<file path="src/rtl/keypad_lock_pkg.sv">
// Shared constants for the keypad lock: default geometry, factory code and FSM encoding.
package keypad_lock_pkg;

    localparam int unsigned DefaultDigits = 4;
    localparam int unsigned DefaultDigitW = 4;
    localparam logic [15:0] DefaultCode   = 16'h2468;

    typedef logic [2:0] state_t;

    localparam state_t StEntry   = 3'd0;
    localparam state_t StCheck   = 3'd1;
    localparam state_t StOpen    = 3'd2;
    localparam state_t StProgram = 3'd3;
    localparam state_t StLockout = 3'd4;

endpackage

</file>
<file path="src/rtl/keypad_lock_ctrl_if.sv">
// Keypad-side handshake between the scan/debounce front end (master) and the lock FSM (slave).
interface keypad_lock_ctrl_if #(
    parameter int unsigned DIGIT_W = 4
);
    logic               key_valid;
    logic [DIGIT_W-1:0] key_digit;
    logic               key_clear;
    logic               prog_req;
    logic               key_ready;

    modport master (
        output key_valid, key_digit, key_clear, prog_req,
        input  key_ready
    );

    modport slave (
        input  key_valid, key_digit, key_clear, prog_req,
        output key_ready
    );
endinterface

</file>
<file path="src/rtl/lock_timer.sv">
// Loadable down-counter; done is high once the count has reached zero.
module lock_timer #(
    parameter int unsigned Width = 4
) (
    input  logic             clk,
    input  logic             reset,
    input  logic             load,
    input  logic [Width-1:0] load_val,
    output logic             done
);

    logic [Width-1:0] cnt_q, cnt_d;

    always_comb begin
        cnt_d = cnt_q;
        if (load) begin
            cnt_d = load_val;
        end else if (cnt_q != '0) begin
            cnt_d = cnt_q - Width'(1);
        end
    end

    always_ff @(posedge clk) begin
        if (reset) begin
            cnt_q <= '0;
        end else begin
            cnt_q <= cnt_d;
        end
    end

    assign done = (cnt_q == '0);

endmodule

</file>
<file path="src/rtl/keypad_lock_ctrl.sv">
// Keypad lock FSM: code entry, compare, unlock window, lockout after repeated failures, reprogramming.
module keypad_lock_ctrl
    import keypad_lock_pkg::*;
#(
    parameter int unsigned                   DIGITS       = DefaultDigits,
    parameter int unsigned                   DIGIT_W      = DefaultDigitW,
    parameter logic [DIGITS*DIGIT_W-1:0]     DEFAULT_CODE = DefaultCode,
    parameter int unsigned                   MAX_FAIL     = 3,
    parameter int unsigned                   LOCKOUT_CYC  = 16,
    parameter int unsigned                   UNLOCK_CYC   = 8
) (
    input  logic                         clk,
    input  logic                         reset,
    keypad_lock_ctrl_if.slave            kif,
    output logic                         unlock,
    output logic                         error,
    output logic                         locked_out,
    output logic                         prog_mode,
    output logic [$clog2(DIGITS+1)-1:0]  digit_count
);

    localparam int unsigned CodeW  = DIGITS * DIGIT_W;
    localparam int unsigned CntW   = $clog2(DIGITS + 1);
    localparam int unsigned FailW  = $clog2(MAX_FAIL + 1);
    localparam int unsigned MaxCyc = (LOCKOUT_CYC > UNLOCK_CYC) ? LOCKOUT_CYC : UNLOCK_CYC;
    localparam int unsigned TimerW = $clog2(MaxCyc + 1);

    state_t             state_q, state_d;
    logic [CodeW-1:0]   code_q, code_d;
    logic [CodeW-1:0]   buf_q, buf_d;
    logic [CntW-1:0]    cnt_q, cnt_d;
    logic [FailW-1:0]   fail_q, fail_d;
    logic               unlock_q, unlock_d;
    logic               error_q, error_d;
    logic               locked_q, locked_d;
    logic               prog_q, prog_d;

    logic               key_ready;
    logic               key_accept;
    logic               last_digit;
    logic [CodeW-1:0]   buf_shift;
    logic               unlock_load, unlock_done;
    logic               lock_load, lock_done;

    assign key_ready     = (state_q == StEntry) || (state_q == StProgram);
    assign kif.key_ready = key_ready;
    assign key_accept    = kif.key_valid && key_ready && !kif.key_clear;
    assign last_digit    = (cnt_q == CntW'(DIGITS - 1));
    // First digit entered ends up in the MSBs.
    assign buf_shift     = {buf_q[CodeW-DIGIT_W-1:0], kif.key_digit};

    always_comb begin
        state_d     = state_q;
        code_d      = code_q;
        buf_d       = buf_q;
        cnt_d       = cnt_q;
        fail_d      = fail_q;
        error_d     = 1'b0;
        unlock_load = 1'b0;
        lock_load   = 1'b0;
        case (state_q)
            StEntry, StProgram: begin
                if (kif.key_clear) begin
                    buf_d = '0;
                    cnt_d = '0;
                end else if (key_accept) begin
                    if (!last_digit) begin
                        buf_d = buf_shift;
                        cnt_d = cnt_q + CntW'(1);
                    end else if (state_q == StEntry) begin
                        buf_d   = buf_shift;
                        cnt_d   = CntW'(DIGITS);
                        state_d = StCheck;
                        // Pre-compute so error is a registered pulse during CHECK.
                        error_d = (buf_shift != code_q);
                    end else begin
                        code_d  = buf_shift;
                        buf_d   = '0;
                        cnt_d   = '0;
                        state_d = StEntry;
                    end
                end
            end
            StCheck: begin
                buf_d = '0;
                cnt_d = '0;
                if (buf_q == code_q) begin
                    fail_d      = '0;
                    state_d     = StOpen;
                    unlock_load = 1'b1;
                end else begin
                    fail_d = fail_q + FailW'(1);
                    if (fail_q == FailW'(MAX_FAIL - 1)) begin
                        state_d   = StLockout;
                        lock_load = 1'b1;
                    end else begin
                        state_d = StEntry;
                    end
                end
            end
            StOpen: begin
                if (kif.prog_req) begin
                    state_d = StProgram;
                end else if (unlock_done) begin
                    state_d = StEntry;
                end
            end
            StLockout: begin
                if (lock_done) begin
                    state_d = StEntry;
                    fail_d  = '0;
                end
            end
            default: state_d = StEntry;
        endcase
    end

    assign unlock_d = (state_d == StOpen);
    assign locked_d = (state_d == StLockout);
    assign prog_d   = (state_d == StProgram);

    always_ff @(posedge clk) begin
        if (reset) begin
            state_q  <= StEntry;
            code_q   <= DEFAULT_CODE;
            buf_q    <= '0;
            cnt_q    <= '0;
            fail_q   <= '0;
            unlock_q <= 1'b0;
            error_q  <= 1'b0;
            locked_q <= 1'b0;
            prog_q   <= 1'b0;
        end else begin
            state_q  <= state_d;
            code_q   <= code_d;
            buf_q    <= buf_d;
            cnt_q    <= cnt_d;
            fail_q   <= fail_d;
            unlock_q <= unlock_d;
            error_q  <= error_d;
            locked_q <= locked_d;
            prog_q   <= prog_d;
        end
    end

    // Timers count LOAD-1 down to 0 so the window spans exactly LOAD cycles.
    lock_timer #(
        .Width (TimerW)
    ) u_unlock_timer (
        .clk      (clk),
        .reset    (reset),
        .load     (unlock_load),
        .load_val (TimerW'(UNLOCK_CYC - 1)),
        .done     (unlock_done)
    );

    lock_timer #(
        .Width (TimerW)
    ) u_lockout_timer (
        .clk      (clk),
        .reset    (reset),
        .load     (lock_load),
        .load_val (TimerW'(LOCKOUT_CYC - 1)),
        .done     (lock_done)
    );

    assign unlock      = unlock_q;
    assign error       = error_q;
    assign locked_out  = locked_q;
    assign prog_mode   = prog_q;
    assign digit_count = cnt_q;

endmodule

</file>
<file path="src/flat_wrapper.sv">
// flat-port wrapper written by rule: the top's interface ports become plain ports
module keypad_lock_ctrl_flat import keypad_lock_pkg::*;
#(
    parameter int unsigned                   DIGITS       = DefaultDigits,
    parameter int unsigned                   DIGIT_W      = DefaultDigitW,
    parameter logic [DIGITS*DIGIT_W-1:0]     DEFAULT_CODE = DefaultCode,
    parameter int unsigned                   MAX_FAIL     = 3,
    parameter int unsigned                   LOCKOUT_CYC  = 16,
    parameter int unsigned                   UNLOCK_CYC   = 8
)
  (clk, reset, unlock, error, locked_out, prog_mode, digit_count, kif_key_valid, kif_key_digit, kif_key_clear, kif_prog_req, kif_key_ready);
  keypad_lock_ctrl_if #(.DIGIT_W(DIGIT_W)) kif_i ();
  input  logic clk;
  input  logic reset;
  output logic unlock;
  output logic error;
  output logic locked_out;
  output logic prog_mode;
  output logic [$clog2(DIGITS+1)-1:0] digit_count;
  input wire logic [$bits(kif_i.key_valid)-1:0] kif_key_valid;
  input wire logic [$bits(kif_i.key_digit)-1:0] kif_key_digit;
  input wire logic [$bits(kif_i.key_clear)-1:0] kif_key_clear;
  input wire logic [$bits(kif_i.prog_req)-1:0] kif_prog_req;
  output wire logic [$bits(kif_i.key_ready)-1:0] kif_key_ready;
  assign kif_i.key_valid = kif_key_valid;
  assign kif_i.key_digit = kif_key_digit;
  assign kif_i.key_clear = kif_key_clear;
  assign kif_i.prog_req = kif_prog_req;
  assign kif_key_ready = kif_i.key_ready;
  keypad_lock_ctrl #(.DIGITS(DIGITS), .DIGIT_W(DIGIT_W), .DEFAULT_CODE(DEFAULT_CODE), .MAX_FAIL(MAX_FAIL), .LOCKOUT_CYC(LOCKOUT_CYC), .UNLOCK_CYC(UNLOCK_CYC)) u_core (.clk(clk), .reset(reset), .kif(kif_i), .unlock(unlock), .error(error), .locked_out(locked_out), .prog_mode(prog_mode), .digit_count(digit_count));
endmodule
</file>
<file path="config.mk">
export PLATFORM = asap7
export DESIGN_NAME = keypad_lock_ctrl_flat
export DESIGN_NICKNAME = d
export VERILOG_FILES = /design/src/rtl/keypad_lock_pkg.sv /design/src/rtl/keypad_lock_ctrl_if.sv /design/src/rtl/lock_timer.sv /design/src/rtl/keypad_lock_ctrl.sv /design/src/flat_wrapper.sv
export SDC_FILE = /design/constraint.sdc
export NUM_CORES = 1
export LEC_CHECK = 0
export ABC_AREA = 0
export BUFFER_PORTS_ARGS = -buffer_cell BUFx2_ASAP7_75t_R
export CAP_MARGIN = 10
export CORE_ASPECT_RATIO = 2
export CORE_MARGIN = 1
export CORE_UTILIZATION = 60
export CORNER = WC
export CTS_BUF_LIST = BUFx2_ASAP7_75t_R BUFx4_ASAP7_75t_R BUFx8_ASAP7_75t_R
export CTS_CLUSTER_SIZE = 40
export DETAILED_ROUTE_END_ITERATION = 7
export PLACE_DENSITY = 0.82
export SYNTH_ARGS = -nofsm -noshare
export SYNTH_HDL_FRONTEND = slang
export SYNTH_HIERARCHICAL = 1
export SYNTH_MINIMUM_KEEP_SIZE = 0
export SYNTH_SLANG_ARGS = --single-unit
</file>
<file path="constraint.sdc">
# times in ps, capacitances in fF
create_clock -name clk -period 570 [get_ports clk]
set_clock_uncertainty 15 [all_clocks]
set_input_delay 28.5 -clock clk [delete_from_list [all_inputs] [get_ports clk]]
set_output_delay 28.5 -clock clk [all_outputs]
set_load 3 [all_outputs]
</file>
# [Yosys cells after proc, flatten, opt, wreduce, memory -nomap -nowiden]
# Cells that the tools add are included.
# Widths: inputs -> output; s select.
[classes] n_addsub=4 eq_ne=13 n_mux=32 bitwise=5 reduce_logical=20
[ops] op="$mux 16" count=4
[ops] op="$mux 3" count=14
[ops] op="$pmux 16 s2" count=1
[ops] op="$eq 16x16->1" count=1
[ops] op="$ne 16x16->1" count=1
[ops] op="$eq 3x2->1 const B" count=5
[ops] op="$pmux 3 s4" count=1
[ops] op="$logic_not 5->1" count=2
[ops] op="$reduce_bool 5->1" count=2
[ops] op="$sub 5x1->5 const B" count=2
[ops] op="$mux 4" count=2
[ops] op="$reduce_bool 2->1" count=4
[ops] op="$eq 3x3->1 const B" count=2
[ops] op="$mux 1" count=6
[ops] op="$pmux 3 s2" count=1
[ops] op="$reduce_or 2->1" count=3
[ops] op="$reduce_or 6->1" count=1
[ops] op="$not 1->1" count=5
[ops] op="$reduce_and 5->1" count=1
[ops] op="$mux 2" count=2
[ops] op="$pmux 2 s2" count=1
[ops] op="$reduce_and 2->1" count=2
[ops] op="$add 3x1->3 const B" count=1
[ops] op="$eq 3x1->1 const B" count=1
[ops] op="other kinds (8)" count=9
[totals] regBits=54 input_bits=9 output_inout_bits=8 elab_cells=87

# [Logic depth before layout (Yosys ltp)]
# Gate-level depths: netlist of the first run.
[logic_depth] depth_word=8 mapped_depth=10 ltp_nobuf=8

# [Cells and area by module]
# The synthesis of the first run kept the hierarchy.
[modules_own_cells] mod="keypad_lock_ctrl" instances=1 cells_per_inst=269 area_per_inst_um2=36.042 seq_area_each_um2=12.539
[modules_own_cells] mod="lock_timer" instances=2 cells_per_inst=35 area_per_inst_um2=4.534 seq_area_each_um2=1.458

# [Least setup slack after synthesis of the first run]
# Ideal clock, no wire load.
[synth_path] path_kind="reg-to-reg" startpoint="register u_core.buf_q[1]" endpoint="register u_core.u_lockout_timer.cnt_q[4]" setup_time_ps=30.0 arrival_ps=496.0 required_time_ps=525.0 slack_ps=29.0 path_stages_with_launch=11 n_path_buf=2 period_less_slack_ps=541.0 cell_sequence="DFFHQNx1 XOR2x1 OR4x1 OR5x1 OR3x1 BUFx6f AND3x1 BUFx6f OR2x2 AO21x1 AOI21x1"
[synth_via] elab_chain_cells=4
[synth_lines] item="start: declaration" line_no="keypad_lock_ctrl.sv:30" text="logic [CodeW-1:0] buf_q, buf_d;"
[synth_lines] item="start signal: assignment" line_no="keypad_lock_ctrl.sv:136" text="buf_q <= buf_d;"
[synth_lines] item="$eq 16x16->1" line_no="keypad_lock_ctrl.sv:87" text="if (buf_q == code_q) begin"
[synth_lines] item="$mux 1" line_no="keypad_lock_ctrl.sv:87"
[synth_lines] item="$mux 1" line_no="keypad_lock_ctrl.sv:61" text="case (state_q)"
[synth_lines] item="net u_core.lock_load" line_no="keypad_lock_ctrl.sv:43" text="logic lock_load, lock_done;"
[synth_lines] item="$reduce_or 2->1 (no source line)"
[synth_lines] item="end signal: assignment" line_no="lock_timer.sv:27" text="cnt_q <= cnt_d;"
[synth_lines] item="end: declaration" line_no="lock_timer.sv:12" text="logic [Width-1:0] cnt_q, cnt_d;"
# The timed path passes the listed nets, and every way through them passes these cells.
# A chain may end at the register's enable or synchronous reset.

# [Final worst setup path of the first run]
[layout_path] startpoint="register u_core.code_q[1]" endpoint="register u_core.u_lockout_timer.cnt_q[4]"
[layout_via] elab_chain_cells=4
[layout_lines] item="start: declaration" line_no="keypad_lock_ctrl.sv:29" text="logic [CodeW-1:0] code_q, code_d;"
[layout_lines] item="start signal: assignment" line_no="keypad_lock_ctrl.sv:135" text="code_q <= code_d;"
[layout_lines] item="$eq 16x16->1" line_no="keypad_lock_ctrl.sv:87"
[layout_lines] item="$mux 1" line_no="keypad_lock_ctrl.sv:87"
[layout_lines] item="$mux 1" line_no="keypad_lock_ctrl.sv:61"
[layout_lines] item="net u_core.lock_load" line_no="keypad_lock_ctrl.sv:43"
[layout_lines] item="$reduce_or 2->1 (no source line)"
# The timed path passes the listed nets, and every way through them passes these cells.

==> flow_results.xml, run 1 <==
<?xml version="1.0" encoding="UTF-8"?>
<metrics>
  <group name="drt">
    <metric name="drt_first_pass_iters" unit="">2</metric>
    <metric name="final_antenna_net_count" unit="">0</metric>
    <metric name="routed-wl-m3" unit="µm">446</metric>
    <metric name="average_wire_per_standard_cell" unit="µm">1.66</metric>
    <metric name="route.detailed.vias_per_inst" unit="">6.31</metric>
    <metric name="drt-initial-drc-count" unit="">30</metric>
    <metric name="wl_m2" unit="µm">232</metric>
    <metric name="routed_wirelength" unit="µm">735</metric>
    <metric name="route.m4.wl" unit="µm">36</metric>
    <metric name="drc_errors" unit="">0</metric>
    <metric name="vias" unit="">2801</metric>
  </group>
  <group name="clock_network">
    <metric name="numClockSinks" unit="">53</metric>
    <metric name="cts_setup_buffers" unit="">0</metric>
    <metric name="cts.repair.resized" unit="">0</metric>
    <metric name="cts_root_buf" unit="">BUFx4</metric>
    <metric name="clock_path_buffers" unit="">2</metric>
    <metric name="cts_buffers" unit="">5</metric>
    <metric name="cts_tree" unit="">done</metric>
    <metric name="number_of_h_tree_branching_levels" unit="">2</metric>
    <metric name="insertion_delay" unit="ps">86</metric>
    <metric name="cts.reportedPaths.clkPinSlew" unit="ps">45</metric>
  </group>
  <group name="yosys">
    <metric name="synth.avg_cell_area" unit="µm²">0.133</metric>
    <metric name="yosys_warnings" unit="">35</metric>
    <metric name="synth_largest_type_area_fraction" unit="%">34.3</metric>
    <metric name="yosys_register_bits" unit="">53</metric>
    <metric name="netlist.top_cell.by_area" unit="">DFFHQNx1</metric>
    <metric name="ys_dominant_reg_cell" unit="">DFFHQNx1</metric>
    <metric name="yosysMostFrequentCell" unit="">DFFHQNx1</metric>
    <metric name="syn-cell-area" unit="µm²">45.1</metric>
    <metric name="yosys-top-cells-area" unit="">DFFHQNx1, XOR2x2, NAND2x1, OAI22x1, AND2x2</metric>
    <metric name="synth_common_cells" unit="">DFFHQNx1, NAND2x1, INVx1</metric>
    <metric name="post_synth_inst_count" unit="">339</metric>
    <metric name="async_flop_share" unit="%">0</metric>
    <metric name="post_synth_num_cell_types" unit="">36</metric>
    <metric name="yosysSeqAreaShare" unit="%">34.3</metric>
  </group>
  <group name="worst_setup_path">
    <metric name="crit_path_cell_trace" unit="">XOR2x1 &gt; OR4x1 &gt; OR5x1 &gt; OR3x1 &gt; AND3x1 &gt; OR2x2 &gt; AO21x1 &gt; AOI21x1</metric>
    <metric name="timing.critical_path.slowest_cell_delay" unit="ps">107</metric>
    <metric name="crit_fanout" unit="">8</metric>
    <metric name="timing.critical_path.required" unit="ps">615</metric>
    <metric name="worst_setup_path_start_kind" unit="">flip-flop</metric>
    <metric name="crit_buf_inv" unit="">0</metric>
    <metric name="crit_path_start" unit="">u_core/code_q[1]$_SDFFE_PP0P_</metric>
    <metric name="setup.worst_path.end_class" unit="">flip-flop</metric>
    <metric name="timing.critical_path.max_delay_family" unit="">simple AND/OR/NAND/NOR gates</metric>
    <metric name="crit_arrival" unit="ps">581</metric>
    <metric name="critical_path_class" unit="">flip-flop to flip-flop</metric>
    <metric name="regToRegStartpoint" unit="">u_core/code_q[1]$_SDFFE_PP0P_</metric>
    <metric name="critical-path-slowest-cell" unit="">DFFHQNx1</metric>
  </group>
  <group name="layout">
    <metric name="final_cell_count_no_fill" unit="">444</metric>
    <metric name="antenna_cells" unit="">0</metric>
    <metric name="drive_gt1_share" unit="%">38.1</metric>
    <metric name="area_growth_syn_to_layout" unit="%">6.95</metric>
    <metric name="num-nets-final" unit="">362</metric>
    <metric name="fill_cells" unit="">386</metric>
  </group>
  <group name="placement">
    <metric name="final_weighted_congestion_in_routability_driven_placement" unit="">0.503</metric>
    <metric name="dp_cells" unit="">431</metric>
    <metric name="dpl.hpwl" unit="µm">553</metric>
    <metric name="placement.io_buffers" unit="">16</metric>
  </group>
  <group name="timing">
    <metric name="setup_violations" unit="">0</metric>
    <metric name="final_min_period_over_clock_period" unit="%">94.1</metric>
    <metric name="timing.final.crit_period" unit="ps">536</metric>
    <metric name="totalNegativeSetupSlack" unit="ps">0</metric>
    <metric name="report.final.slew_viol_count" unit="">0</metric>
    <metric name="relSlewSlack" unit="%">14.6</metric>
    <metric name="rsz0062_at_grt" unit="">no</metric>
    <metric name="maxClockFrequency" unit="MHz">1860</metric>
    <metric name="worstMarginPinSlew" unit="ps">273</metric>
    <metric name="final_hold_viol_count" unit="">0</metric>
  </group>
  <group name="die">
    <metric name="fp.dieArea" unit="µm²">116</metric>
    <metric name="io-pin-count" unit="">17</metric>
    <metric name="placement_rows" unit="">45</metric>
    <metric name="chipHeight" unit="µm">14.3</metric>
    <metric name="core_footprint" unit="µm²">74.1</metric>
    <metric name="start_util" unit="%">60.8</metric>
    <metric name="floorplan.die.width" unit="µm">8.13</metric>
  </group>
  <group name="grt">
    <metric name="first_global_vias" unit="">2672</metric>
    <metric name="grtUsageTotal" unit="%">7.97</metric>
    <metric name="globalRouteOverflowTotal" unit="">0</metric>
    <metric name="grt_first_pass_wirelength" unit="µm">1180</metric>
    <metric name="grt_start_max_net_pins" unit="">29</metric>
  </group>
  <group name="pwr">
    <metric name="vdd.ir_drop.worst" unit="mV">1.30</metric>
    <metric name="cellLeakagePower" unit="nW">622</metric>
    <metric name="pwr_density_cell" unit="mW/mm²">3940</metric>
  </group>
  <group name="hold_path">
    <metric name="holdCritStartpoint" unit="">kif_key_digit[0]</metric>
    <metric name="min_path_type" unit="">input pin to flip-flop</metric>
  </group>
  <group name="outcome">
    <metric name="outcome" unit="">complete, no violations</metric>
  </group>
  <group name="job">
    <metric name="maxCapViolCount" unit="">0</metric>
  </group>
</metrics>
## final timing paths
path,to,slack (ps),cells after the start
setup reg to reg,u_core/u_lockout_timer/cnt_q[4]$_SDFFE_PP0P_,34,8
hold reg to reg,u_core/buf_q[13]$_SDFFE_PP0P_,93,2
hold / removal,u_core/code_q[0]$_SDFFE_PP0P_,5,3
setup / recovery,u_core/u_lockout_timer/cnt_q[4]$_SDFFE_PP0P_,34,8
## state kept, by name (all words and copies together), names as in the netlist, 2 cells and up
register / count
u_core/buf_q: 16
u_core/code_q: 16
u_core/u_lockout_timer/cnt_q: 5
u_core/u_unlock_timer/cnt_q: 5
u_core/digit_count: 3
u_core/state_q: 3
u_core/fail_q: 2
## layout make-up
cell class | instances | area (µm²) | share of cell area [%]
Tie cell | 10 | 0.437 | 0.907
Sequential cell | 53 | 15.5 | 32.0
Tap cell | 90 | 2.62 | 5.44
Timing Repair Buffer | 35 | 2.55 | 5.29
Inverter | 36 | 1.69 | 3.51
Multi-Input combinational cell | 212 | 24.7 | 51.1
Clock buffer | 7 | 0.758 | 1.57
Clock inverter | 1 | 0.0729 | 0.151
## metal layers
| metal | GRT usage [%] | vias to the layer above | part of all wire [%] |
|---|---|---|---|
| M2 | 13.4 | 1537 | 32 |
| M3 | 20.2 | 112 | 61 |
| M5 | 2.50 | 0 | 2.7 |
| M4 | 1.56 | 21 | 4.9 |
| M1 | - | 1131 | - |
| M7 | 0 | - | 0 |
| M6 | 0 | 0 | 0 |
## worst register-to-register path, delay by kind of cell (launching register included)
kind / cells / stage delay (ps)
flip-flops: 1 / 107
AO/OA/AOI/OAI: 2 / 52
XOR/XNOR: 1 / 49
AND/OR/NAND/NOR: 5 / 288
## through the flow
step | hold WS [ps] | setup slack, ps | area, µm² | power (mW) | utilization, %
floorplan | 35.9 | 29.0 | 45.5 | 0.145 | -
global placement | 75.7 | 48.2 | 47.0 | 0.147 | 63.5
detailed placement | 75.9 | 41.3 | 47.0 | 0.147 | 63.5
CTS | 2.82 | 32.4 | 48.2 | 0.191 | 65.1
global route | 0.814 | 22.4 | 48.2 | 0.195 | 65.1
finish | 4.96 | 33.7 | 48.2 | 0.190 | 65.1
## repair_timing
item                       in CTS  in global routing
hold endpoints to repair        9                  0
setup endpoints to repair       0                  0
hold buffers                    5                  0
## report_power, final
group | switching [mW] | internal [mW] | total, mW | leakage (nW)
clock network | 0.0271 | 0.0190 | 0.0461 | 13.6
registers | 0.00585 | 0.0936 | 0.0996 | 139
logic | 0.0197 | 0.0240 | 0.0442 | 470
total | 0.0526 | 0.137 | 0.190 | 622
## cells in the final DEF (no fill, tap or decap), types with 5 or more instances in the layout
master,Yosys,routed
DFFHQNx1,53,53
TIEHIx1,1,7
AND2x2,24,24
XOR2x2,29,29
XNOR2x2,5,5
AO21x1,9,9
BUFx4,0,5
NAND2x1,33,33
OAI22x1,18,18
OA211x2,13,13
NOR2x1,8,8
BUFx2,15,36
AND3x1,11,11
INVx1,32,32
OR4x1,8,8
AOI21x1,11,11
OR3x1,12,12
## cells by family (layout without fill, tap and decap cells)
group / after synthesis / after routing / synth area share, %
other cells: 2 / 10 / 0.194
buf+inv: 72 / 79 / 10.9
flops: 53 / 53 / 34.3
compound gates: 63 / 63 / 17.5
simple gates: 112 / 112 / 24.0
xor+xnor: 36 / 36 / 12.9
fa+ha+maj: 1 / 1 / 0.291
No activity file was read; power rests on OpenSTA's default activity.
==> run 2, diff against run 1 <==
--- a/config.mk
+++ b/config.mk
@@ -16,6 +16,7 @@
 export CTS_CLUSTER_SIZE = 40
 export DETAILED_ROUTE_END_ITERATION = 7
 export PLACE_DENSITY = 0.82
+export SETUP_SLACK_MARGIN = 50.0
 export SYNTH_ARGS = -nofsm -noshare
 export SYNTH_HDL_FRONTEND = slang
 export SYNTH_HIERARCHICAL = 1
==> run 2 against run 1 <==
Clock power about the same. Critical endpoint unchanged. Maximum frequency up 4.0%. Flip-flop and latch count is the same. Sequential share of layout area decreased by 0.30 points.
==> flow_results.xml, run 2 (synthesis results as in run 1) <==
<?xml version="1.0" encoding="UTF-8"?>
<metrics>
  <group name="layout">
    <metric name="drive_gt1_share" unit="%">39.6</metric>
    <metric name="antenna_cells" unit="">0</metric>
    <metric name="area_growth_syn_to_layout" unit="%">7.95</metric>
    <metric name="num-nets-final" unit="">367</metric>
    <metric name="layout.cells.most_common_list" unit="">DFFHQNx1, BUFx2, NAND2x1, INVx1, XOR2x2</metric>
    <metric name="fill_cells" unit="">399</metric>
    <metric name="multiInputGateArea" unit="µm²">24.7</metric>
    <metric name="sequential_cell_area" unit="µm²">15.5</metric>
    <metric name="reg_top3" unit="">u_core/buf_q (16), u_core/code_q (16)</metric>
    <metric name="postLayoutCellArea" unit="µm²">48.7</metric>
    <metric name="most_common_cell_after_layout_fill_and_taps_aside" unit="">DFFHQNx1</metric>
  </group>
  <group name="pwr">
    <metric name="power.share.sequential" unit="%">52.3</metric>
    <metric name="share_clk_of_total_power" unit="%">24.3</metric>
    <metric name="power.internal" unit="mW">0.136</metric>
    <metric name="cellLeakagePower" unit="nW">631</metric>
    <metric name="netSwitchingPower" unit="mW">0.0538</metric>
    <metric name="vdd.ir_drop.worst" unit="mV">1.40</metric>
    <metric name="share_comb_of_total_power" unit="%">23.4</metric>
    <metric name="netSwitchingFraction" unit="%">28.2</metric>
    <metric name="pwr_density_cell" unit="mW/mm²">3910</metric>
  </group>
  <group name="placement">
    <metric name="place_area" unit="µm²">47.0</metric>
    <metric name="placement.io_buffers" unit="">16</metric>
    <metric name="dpl.hpwl" unit="µm">550</metric>
    <metric name="final_weighted_congestion_in_routability_driven_placement" unit="">0.521</metric>
  </group>
  <group name="drt">
    <metric name="wl_m2" unit="µm">242</metric>
    <metric name="average_wire_per_standard_cell" unit="µm">1.66</metric>
    <metric name="final_antenna_net_count" unit="">0</metric>
    <metric name="vias" unit="">2847</metric>
    <metric name="drt-initial-drc-count" unit="">24</metric>
    <metric name="drt_first_pass_iters" unit="">2</metric>
    <metric name="routed-wl-m3" unit="µm">447</metric>
    <metric name="route.m4.wl" unit="µm">37</metric>
    <metric name="routed_wirelength" unit="µm">747</metric>
    <metric name="drc_errors" unit="">0</metric>
    <metric name="route.detailed.vias_per_inst" unit="">6.34</metric>
  </group>
  <group name="timing">
    <metric name="timing.final.crit_period" unit="ps">516</metric>
    <metric name="setup_violations" unit="">0</metric>
    <metric name="worstMarginPinSlew" unit="ps">265</metric>
    <metric name="report.final.slew_viol_count" unit="">0</metric>
    <metric name="final_min_period_over_clock_period" unit="%">90.5</metric>
    <metric name="maxClockFrequency" unit="MHz">1940</metric>
    <metric name="rsz0062_at_grt" unit="">yes</metric>
    <metric name="totalNegativeSetupSlack" unit="ps">0</metric>
    <metric name="final_hold_viol_count" unit="">0</metric>
    <metric name="relSlewSlack" unit="%">17.3</metric>
  </group>
  <group name="worst_setup_path">
    <metric name="crit_fanout" unit="">8</metric>
    <metric name="crit_arrival" unit="ps">563</metric>
    <metric name="worst_setup_path_start_kind" unit="">flip-flop</metric>
    <metric name="critical_path_class" unit="">flip-flop to flip-flop</metric>
    <metric name="setup.worst_path.end_class" unit="">flip-flop</metric>
    <metric name="reg2reg_slack" unit="ps">54</metric>
    <metric name="ff2ff_path_depth" unit="">8</metric>
    <metric name="rr_endpoint" unit="">u_core/u_lockout_timer/cnt_q[4]$_SDFFE_PP0P_</metric>
    <metric name="timing.critical_path.required" unit="ps">618</metric>
    <metric name="regToRegStartpoint" unit="">u_core/code_q[1]$_SDFFE_PP0P_</metric>
  </group>
  <group name="hold_path">
    <metric name="min_path_type" unit="">input pin to flip-flop</metric>
    <metric name="hold-path-endpoint" unit="">u_core/code_q[1]$_SDFFE_PP0P_</metric>
    <metric name="holdCritStartpoint" unit="">kif_key_digit[1]</metric>
    <metric name="cells_on_worst_hold_path" unit="">3</metric>
  </group>
  <group name="die">
    <metric name="io-pin-count" unit="">17</metric>
    <metric name="core_footprint" unit="µm²">74.1</metric>
    <metric name="start_util" unit="%">60.8</metric>
    <metric name="placement_rows" unit="">45</metric>
    <metric name="floorplan.die.width" unit="µm">8.13</metric>
    <metric name="fp.dieArea" unit="µm²">116</metric>
    <metric name="chipHeight" unit="µm">14.3</metric>
  </group>
  <group name="clock_network">
    <metric name="cts_root_buf" unit="">BUFx4</metric>
    <metric name="cts.reportedPaths.clkPinSlew" unit="ps">45</metric>
    <metric name="clock_path_buffers" unit="">2</metric>
    <metric name="numClockSinks" unit="">53</metric>
    <metric name="cts_tree" unit="">done</metric>
    <metric name="number_of_h_tree_branching_levels" unit="">2</metric>
    <metric name="insertion_delay" unit="ps">86</metric>
    <metric name="cts_buffers" unit="">5</metric>
  </group>
  <group name="job">
    <metric name="maxCapViolCount" unit="">0</metric>
  </group>
  <group name="grt">
    <metric name="globalRouteOverflowTotal" unit="">0</metric>
    <metric name="grt_start_max_net_pins" unit="">28</metric>
    <metric name="grtUsageTotal" unit="%">8.28</metric>
    <metric name="first_global_vias" unit="">2714</metric>
    <metric name="grt_first_pass_wirelength" unit="µm">1230</metric>
  </group>
  <group name="outcome">
    <metric name="outcome" unit="">complete, no violations</metric>
  </group>
</metrics>
run 2: cell count changes in the layout (fill, tap and decap cells not counted):
cell	change
AND3x1	-1
AND3x2	+1
BUFx2	+4
INVx4	+1
NOR2x1	-1
NOR2x2	+1
run 2: what timing repair did:
| item | 4_1_cts | 5_1_grt |
|---|---|---|
| gates resized for setup | 2 | 0 |
| setup buffers | 3 | 1 |
| hold endpoints to repair | 9 | 1 |
| hold buffers | 6 | 1 |
| setup endpoints to repair | 4 | 1 |
run 2: worst max path at each step:
stage / slack (ps) / depth (start not counted) / startpoint / end
3_5_place_dp: 42 / 8 / u_core/code_q[1]$_SDFFE_PP0P_ / u_core/u_unlock_timer/cnt_q[3]$_SDFFE_PP0P_
4_1_cts: 56 / 8 / u_core/buf_q[1]$_SDFFE_PP0P_ / u_core/u_lockout_timer/cnt_q[4]$_SDFFE_PP0P_
3_3_place_gp: 49 / 8 / u_core/code_q[1]$_SDFFE_PP0P_ / u_core/u_lockout_timer/cnt_q[4]$_SDFFE_PP0P_
5_1_grt: 43 / 8 / u_core/code_q[11]$_SDFFE_PP0P_ / u_core/u_lockout_timer/cnt_q[4]$_SDFFE_PP0P_
2_1_floorplan: 29 / 10 / u_core/buf_q[1]$_SDFFE_PP0P_ / u_core/u_lockout_timer/cnt_q[4]$_SDFFE_PP0P_
6_report: 54 / 8 / u_core/code_q[1]$_SDFFE_PP0P_ / u_core/u_lockout_timer/cnt_q[4]$_SDFFE_PP0P_
run 2: final cells by class:
type                       instances  area share, %
timing repair buffer              40           5.99
clock buffer                       6           1.41
sequential                        53           31.7
inverter                          36           3.47
tap                               90           5.39
multi-input combinational        212           50.8
clock inverter                     2          0.329
tie                               10          0.898
run 2: power by group through the flow:
stage | registers (mW) | logic, mW | clock network, mW
floorplan | 0.103 | 0.0417 | 0
global placement | 0.103 | 0.0435 | 0
detailed placement | 0.104 | 0.0436 | 0
CTS | 0.0997 | 0.0445 | 0.0466
global route | 0.100 | 0.0468 | 0.0490
finish | 0.0996 | 0.0447 | 0.0463
run 2: per-layer routing:
layer | global-route usage [%] | share of wire (%) | vias up
M1 | - | - | 1139
M2 | 15.0 | 32 | 1577
M3 | 20.1 | 60 | 115
M4 | 1.71 | 5.0 | 16
M5 | 2.61 | 2.5 | 0
M6 | 0 | 0 | 0
M7 | 0 | 0 | -
run 2: critical path, stage by stage, from the launching register on:
cell      delay [ps]
DFFHQNx1          97
XOR2x1            48
OR4x1             59
OR5x1             60
OR3x1             66
AND3x2            53
OR2x2             41
AO21x1            35
AOI21x1           17
run 2: stage by stage:
step | total power [mW] | utilization, % | setup WS (ps) | hold slack (ps) | instances
after floorplan | 0.145 | - | 29.0 | 35.9 | 347
after global placement | 0.147 | 63.4 | 48.7 | 75.7 | 430
after detailed placement | 0.147 | 63.4 | 42.2 | 76.0 | 430
after CTS | 0.191 | 65.5 | 55.9 | 1.78 | 447
after global routing | 0.196 | 65.7 | 42.6 | 0.355 | 449
final | 0.191 | 65.7 | 54.4 | 3.97 | 449
==> run 3, diff against run 2 <==
--- a/config.mk
+++ b/config.mk
@@ -10,12 +10,12 @@
 export CAP_MARGIN = 10
 export CORE_ASPECT_RATIO = 2
 export CORE_MARGIN = 1
-export CORE_UTILIZATION = 60
+export CORE_UTILIZATION = 33
 export CORNER = WC
 export CTS_BUF_LIST = BUFx2_ASAP7_75t_R BUFx4_ASAP7_75t_R BUFx8_ASAP7_75t_R
 export CTS_CLUSTER_SIZE = 40
 export DETAILED_ROUTE_END_ITERATION = 7
-export PLACE_DENSITY = 0.82
+export PLACE_DENSITY = 0.52
 export SETUP_SLACK_MARGIN = 50.0
 export SYNTH_ARGS = -nofsm -noshare
 export SYNTH_HDL_FRONTEND = slang
==> run 3 against run 2 <==
Routed wire length rose by 12%. Sequential power barely moved. Power shrank 0.96%. Worst hold slack gained 0.98 ps. Setup slack got worse by 3.6 ps. Highest routed layer unchanged. Clock power fell by 4.8%. Non-clock buffer count up 10. Critical endpoint unchanged. Largest cell class unchanged. Critical path depth stayed put. Count of clock-buffer cells in the layout unchanged.
==> flow_results.xml, run 3 (synthesis results as in run 1) <==
<?xml version="1.0" encoding="UTF-8"?>
<metrics>
  <group name="layout">
    <metric name="area_growth_syn_to_layout" unit="%">11.5</metric>
    <metric name="num-nets-final" unit="">377</metric>
    <metric name="fill_cells" unit="">697</metric>
    <metric name="antenna_cells" unit="">0</metric>
    <metric name="postLayoutCellArea" unit="µm²">50.3</metric>
    <metric name="drive_gt1_share" unit="%">40.9</metric>
    <metric name="most_common_cell_after_layout_fill_and_taps_aside" unit="">DFFHQNx1</metric>
    <metric name="reg_top3" unit="">u_core/buf_q (16), u_core/code_q (16)</metric>
    <metric name="layout.cells.most_common_list" unit="">DFFHQNx1, BUFx2, NAND2x1, INVx1, XOR2x2</metric>
  </group>
  <group name="pwr">
    <metric name="netSwitchingFraction" unit="%">29.0</metric>
    <metric name="share_comb_of_total_power" unit="%">24.0</metric>
    <metric name="vdd.ir_drop.worst" unit="mV">1.16</metric>
    <metric name="power.internal" unit="mW">0.133</metric>
    <metric name="cellLeakagePower" unit="nW">650</metric>
    <metric name="finalPower" unit="mW">0.189</metric>
    <metric name="share_clk_of_total_power" unit="%">23.4</metric>
    <metric name="pwr_density_cell" unit="mW/mm²">3750</metric>
    <metric name="power.share.sequential" unit="%">52.6</metric>
    <metric name="netSwitchingPower" unit="mW">0.0548</metric>
  </group>
  <group name="drt">
    <metric name="route.detailed.vias_per_inst" unit="">5.68</metric>
    <metric name="drc_errors" unit="">0</metric>
    <metric name="final_antenna_net_count" unit="">0</metric>
    <metric name="average_wire_per_standard_cell" unit="µm">1.70</metric>
    <metric name="drt_first_pass_iters" unit="">3</metric>
    <metric name="drt-initial-drc-count" unit="">46</metric>
    <metric name="routed_wirelength" unit="µm">833</metric>
    <metric name="vias" unit="">2777</metric>
  </group>
  <group name="timing">
    <metric name="timing.final.crit_period" unit="ps">519</metric>
    <metric name="timing.hold.ws" unit="ps">4.95</metric>
    <metric name="report.final.slew_viol_count" unit="">0</metric>
    <metric name="rsz0062_at_grt" unit="">yes</metric>
    <metric name="final_min_period_over_clock_period" unit="%">91.1</metric>
    <metric name="final_hold_viol_count" unit="">0</metric>
    <metric name="worstMarginPinSlew" unit="ps">184</metric>
    <metric name="maxClockFrequency" unit="MHz">1930</metric>
    <metric name="totalNegativeSetupSlack" unit="ps">0</metric>
    <metric name="setup_violations" unit="">0</metric>
    <metric name="relSlewSlack" unit="%">42.6</metric>
  </group>
  <group name="placement">
    <metric name="place_area" unit="µm²">48.3</metric>
    <metric name="placement.io_buffers" unit="">16</metric>
    <metric name="final_weighted_congestion_in_routability_driven_placement" unit="">0.524</metric>
    <metric name="dpl.hpwl" unit="µm">602</metric>
  </group>
  <group name="clock_network">
    <metric name="number_of_h_tree_branching_levels" unit="">2</metric>
    <metric name="cts_root_buf" unit="">BUFx4</metric>
    <metric name="cts_buffers" unit="">5</metric>
    <metric name="cts.reportedPaths.clkPinSlew" unit="ps">46</metric>
    <metric name="cts_tree" unit="">done</metric>
    <metric name="clock_path_buffers" unit="">2</metric>
    <metric name="insertion_delay" unit="ps">87</metric>
    <metric name="numClockSinks" unit="">53</metric>
  </group>
  <group name="die">
    <metric name="placement_rows" unit="">60</metric>
    <metric name="chipHeight" unit="µm">18.5</metric>
    <metric name="fp.dieArea" unit="µm²">190</metric>
    <metric name="io-pin-count" unit="">17</metric>
    <metric name="start_util" unit="%">33.9</metric>
    <metric name="floorplan.die.width" unit="µm">10.3</metric>
    <metric name="core_footprint" unit="µm²">133</metric>
  </group>
  <group name="grt">
    <metric name="grt_first_pass_wirelength" unit="µm">1340</metric>
    <metric name="grt_start_max_net_pins" unit="">39</metric>
    <metric name="first_global_vias" unit="">2786</metric>
    <metric name="grtUsageTotal" unit="%">5.51</metric>
    <metric name="globalRouteOverflowTotal" unit="">0</metric>
  </group>
  <group name="worst_setup_path">
    <metric name="crit_path_cell_trace" unit="">XOR2x1 &gt; OR4x1 &gt; OR5x1 &gt; OR3x1 &gt; AND3x4 &gt; OR2x2 &gt; AO21x1 &gt; AOI21x1</metric>
    <metric name="crit_buf_inv" unit="">0</metric>
    <metric name="critical-path-slowest-cell" unit="">DFFHQNx1</metric>
    <metric name="timing.critical_path.slowest_cell_delay" unit="ps">97</metric>
    <metric name="worst_setup_path_start_kind" unit="">flip-flop</metric>
    <metric name="critical_path_class" unit="">flip-flop to flip-flop</metric>
    <metric name="crit_arrival" unit="ps">566</metric>
    <metric name="setup.worst_path.end_class" unit="">flip-flop</metric>
    <metric name="timing.critical_path.required" unit="ps">616</metric>
    <metric name="timing.critical_path.max_delay_family" unit="">simple AND/OR/NAND/NOR gates</metric>
    <metric name="crit_fanout" unit="">7</metric>
  </group>
  <group name="outcome">
    <metric name="outcome" unit="">complete, no violations</metric>
  </group>
  <group name="job">
    <metric name="maxCapViolCount" unit="">0</metric>
  </group>
  <group name="hold_path">
    <metric name="min_path_type" unit="">input pin to flip-flop</metric>
  </group>
</metrics>
-- run 3: stage by stage --
| step | std cells | utilization (%) | setup WS, ps |
|---|---|---|---|
| floorplan | 347 | - | 29.0 |
| global placement | 466 | 36.3 | 34.4 |
| detailed placement | 466 | 36.3 | 28.9 |
| CTS | 482 | 37.4 | 51.2 |
| global route | 489 | 37.8 | 39.7 |
| finish | 489 | 37.8 | 50.9 |
-- run 3: worst min-delay path, cell delays in order --
cell,delay [ps]
BUFx2,29
AND3x1,34
AND5x1,40
-- run 3: cell type report --
type,instances,area [µm²],share of cell area (%)
well taps,120,3.50,6.96
repair buffers,50,3.69,7.33
clock inverters,2,0.175,0.348
flip-flops and latches,53,15.5,30.7
multi-input cells,212,24.8,49.2
inverters,36,1.69,3.36
clock buffers,6,0.583,1.16
tie cells,10,0.437,0.870
-- run 3: repair_timing --
action                     CTS  global route
pin swaps                    0             3
hold buffers                 5             2
hold endpoints to repair     9             2
setup buffers                3             5
gates cloned                 0             0
setup endpoints to repair    6             3
gates resized for setup      1             1
-- run 3: per-layer routing --
layer | routed length [µm] | GRT usage (%) | vias to the layer above
M6 | 0 | 0 | 0
M3 | 494 | 13.6 | 60
M5 | 19 | 1.50 | 0
M1 | - | - | 1160
M7 | 0 | 0 | -
M4 | 25 | 1.00 | 15
M2 | 294 | 10.2 | 1542
-- run 3: final timing paths --
kind / startpoint / end / slack, ps / cells past startpoint
setup / recovery: u_core/code_q[1]$_SDFFE_PP0P_ / u_core/u_lockout_timer/cnt_q[4]$_SDFFE_PP0P_ / 51 / 8
hold / removal: kif_key_valid / u_core/error$_SDFF_PP0_ / 5 / 3
setup reg to reg: u_core/code_q[1]$_SDFFE_PP0P_ / u_core/u_lockout_timer/cnt_q[4]$_SDFFE_PP0P_ / 51 / 8
hold reg to reg: u_core/buf_q[12]$_SDFFE_PP0P_ / u_core/buf_q[12]$_SDFFE_PP0P_ / 94 / 2
-- run 3: power groups by stage --
| stage | Clock, mW | Sequential (mW) | Combinational, mW |
|---|---|---|---|
| final | 0.0441 | 0.0993 | 0.0453 |
| after global routing | 0.0482 | 0.0998 | 0.0473 |
| after CTS | 0.0455 | 0.0994 | 0.0454 |
| after detailed placement | 0 | 0.103 | 0.0446 |
| after global placement | 0 | 0.103 | 0.0448 |
| after floorplan | 0 | 0.103 | 0.0417 |
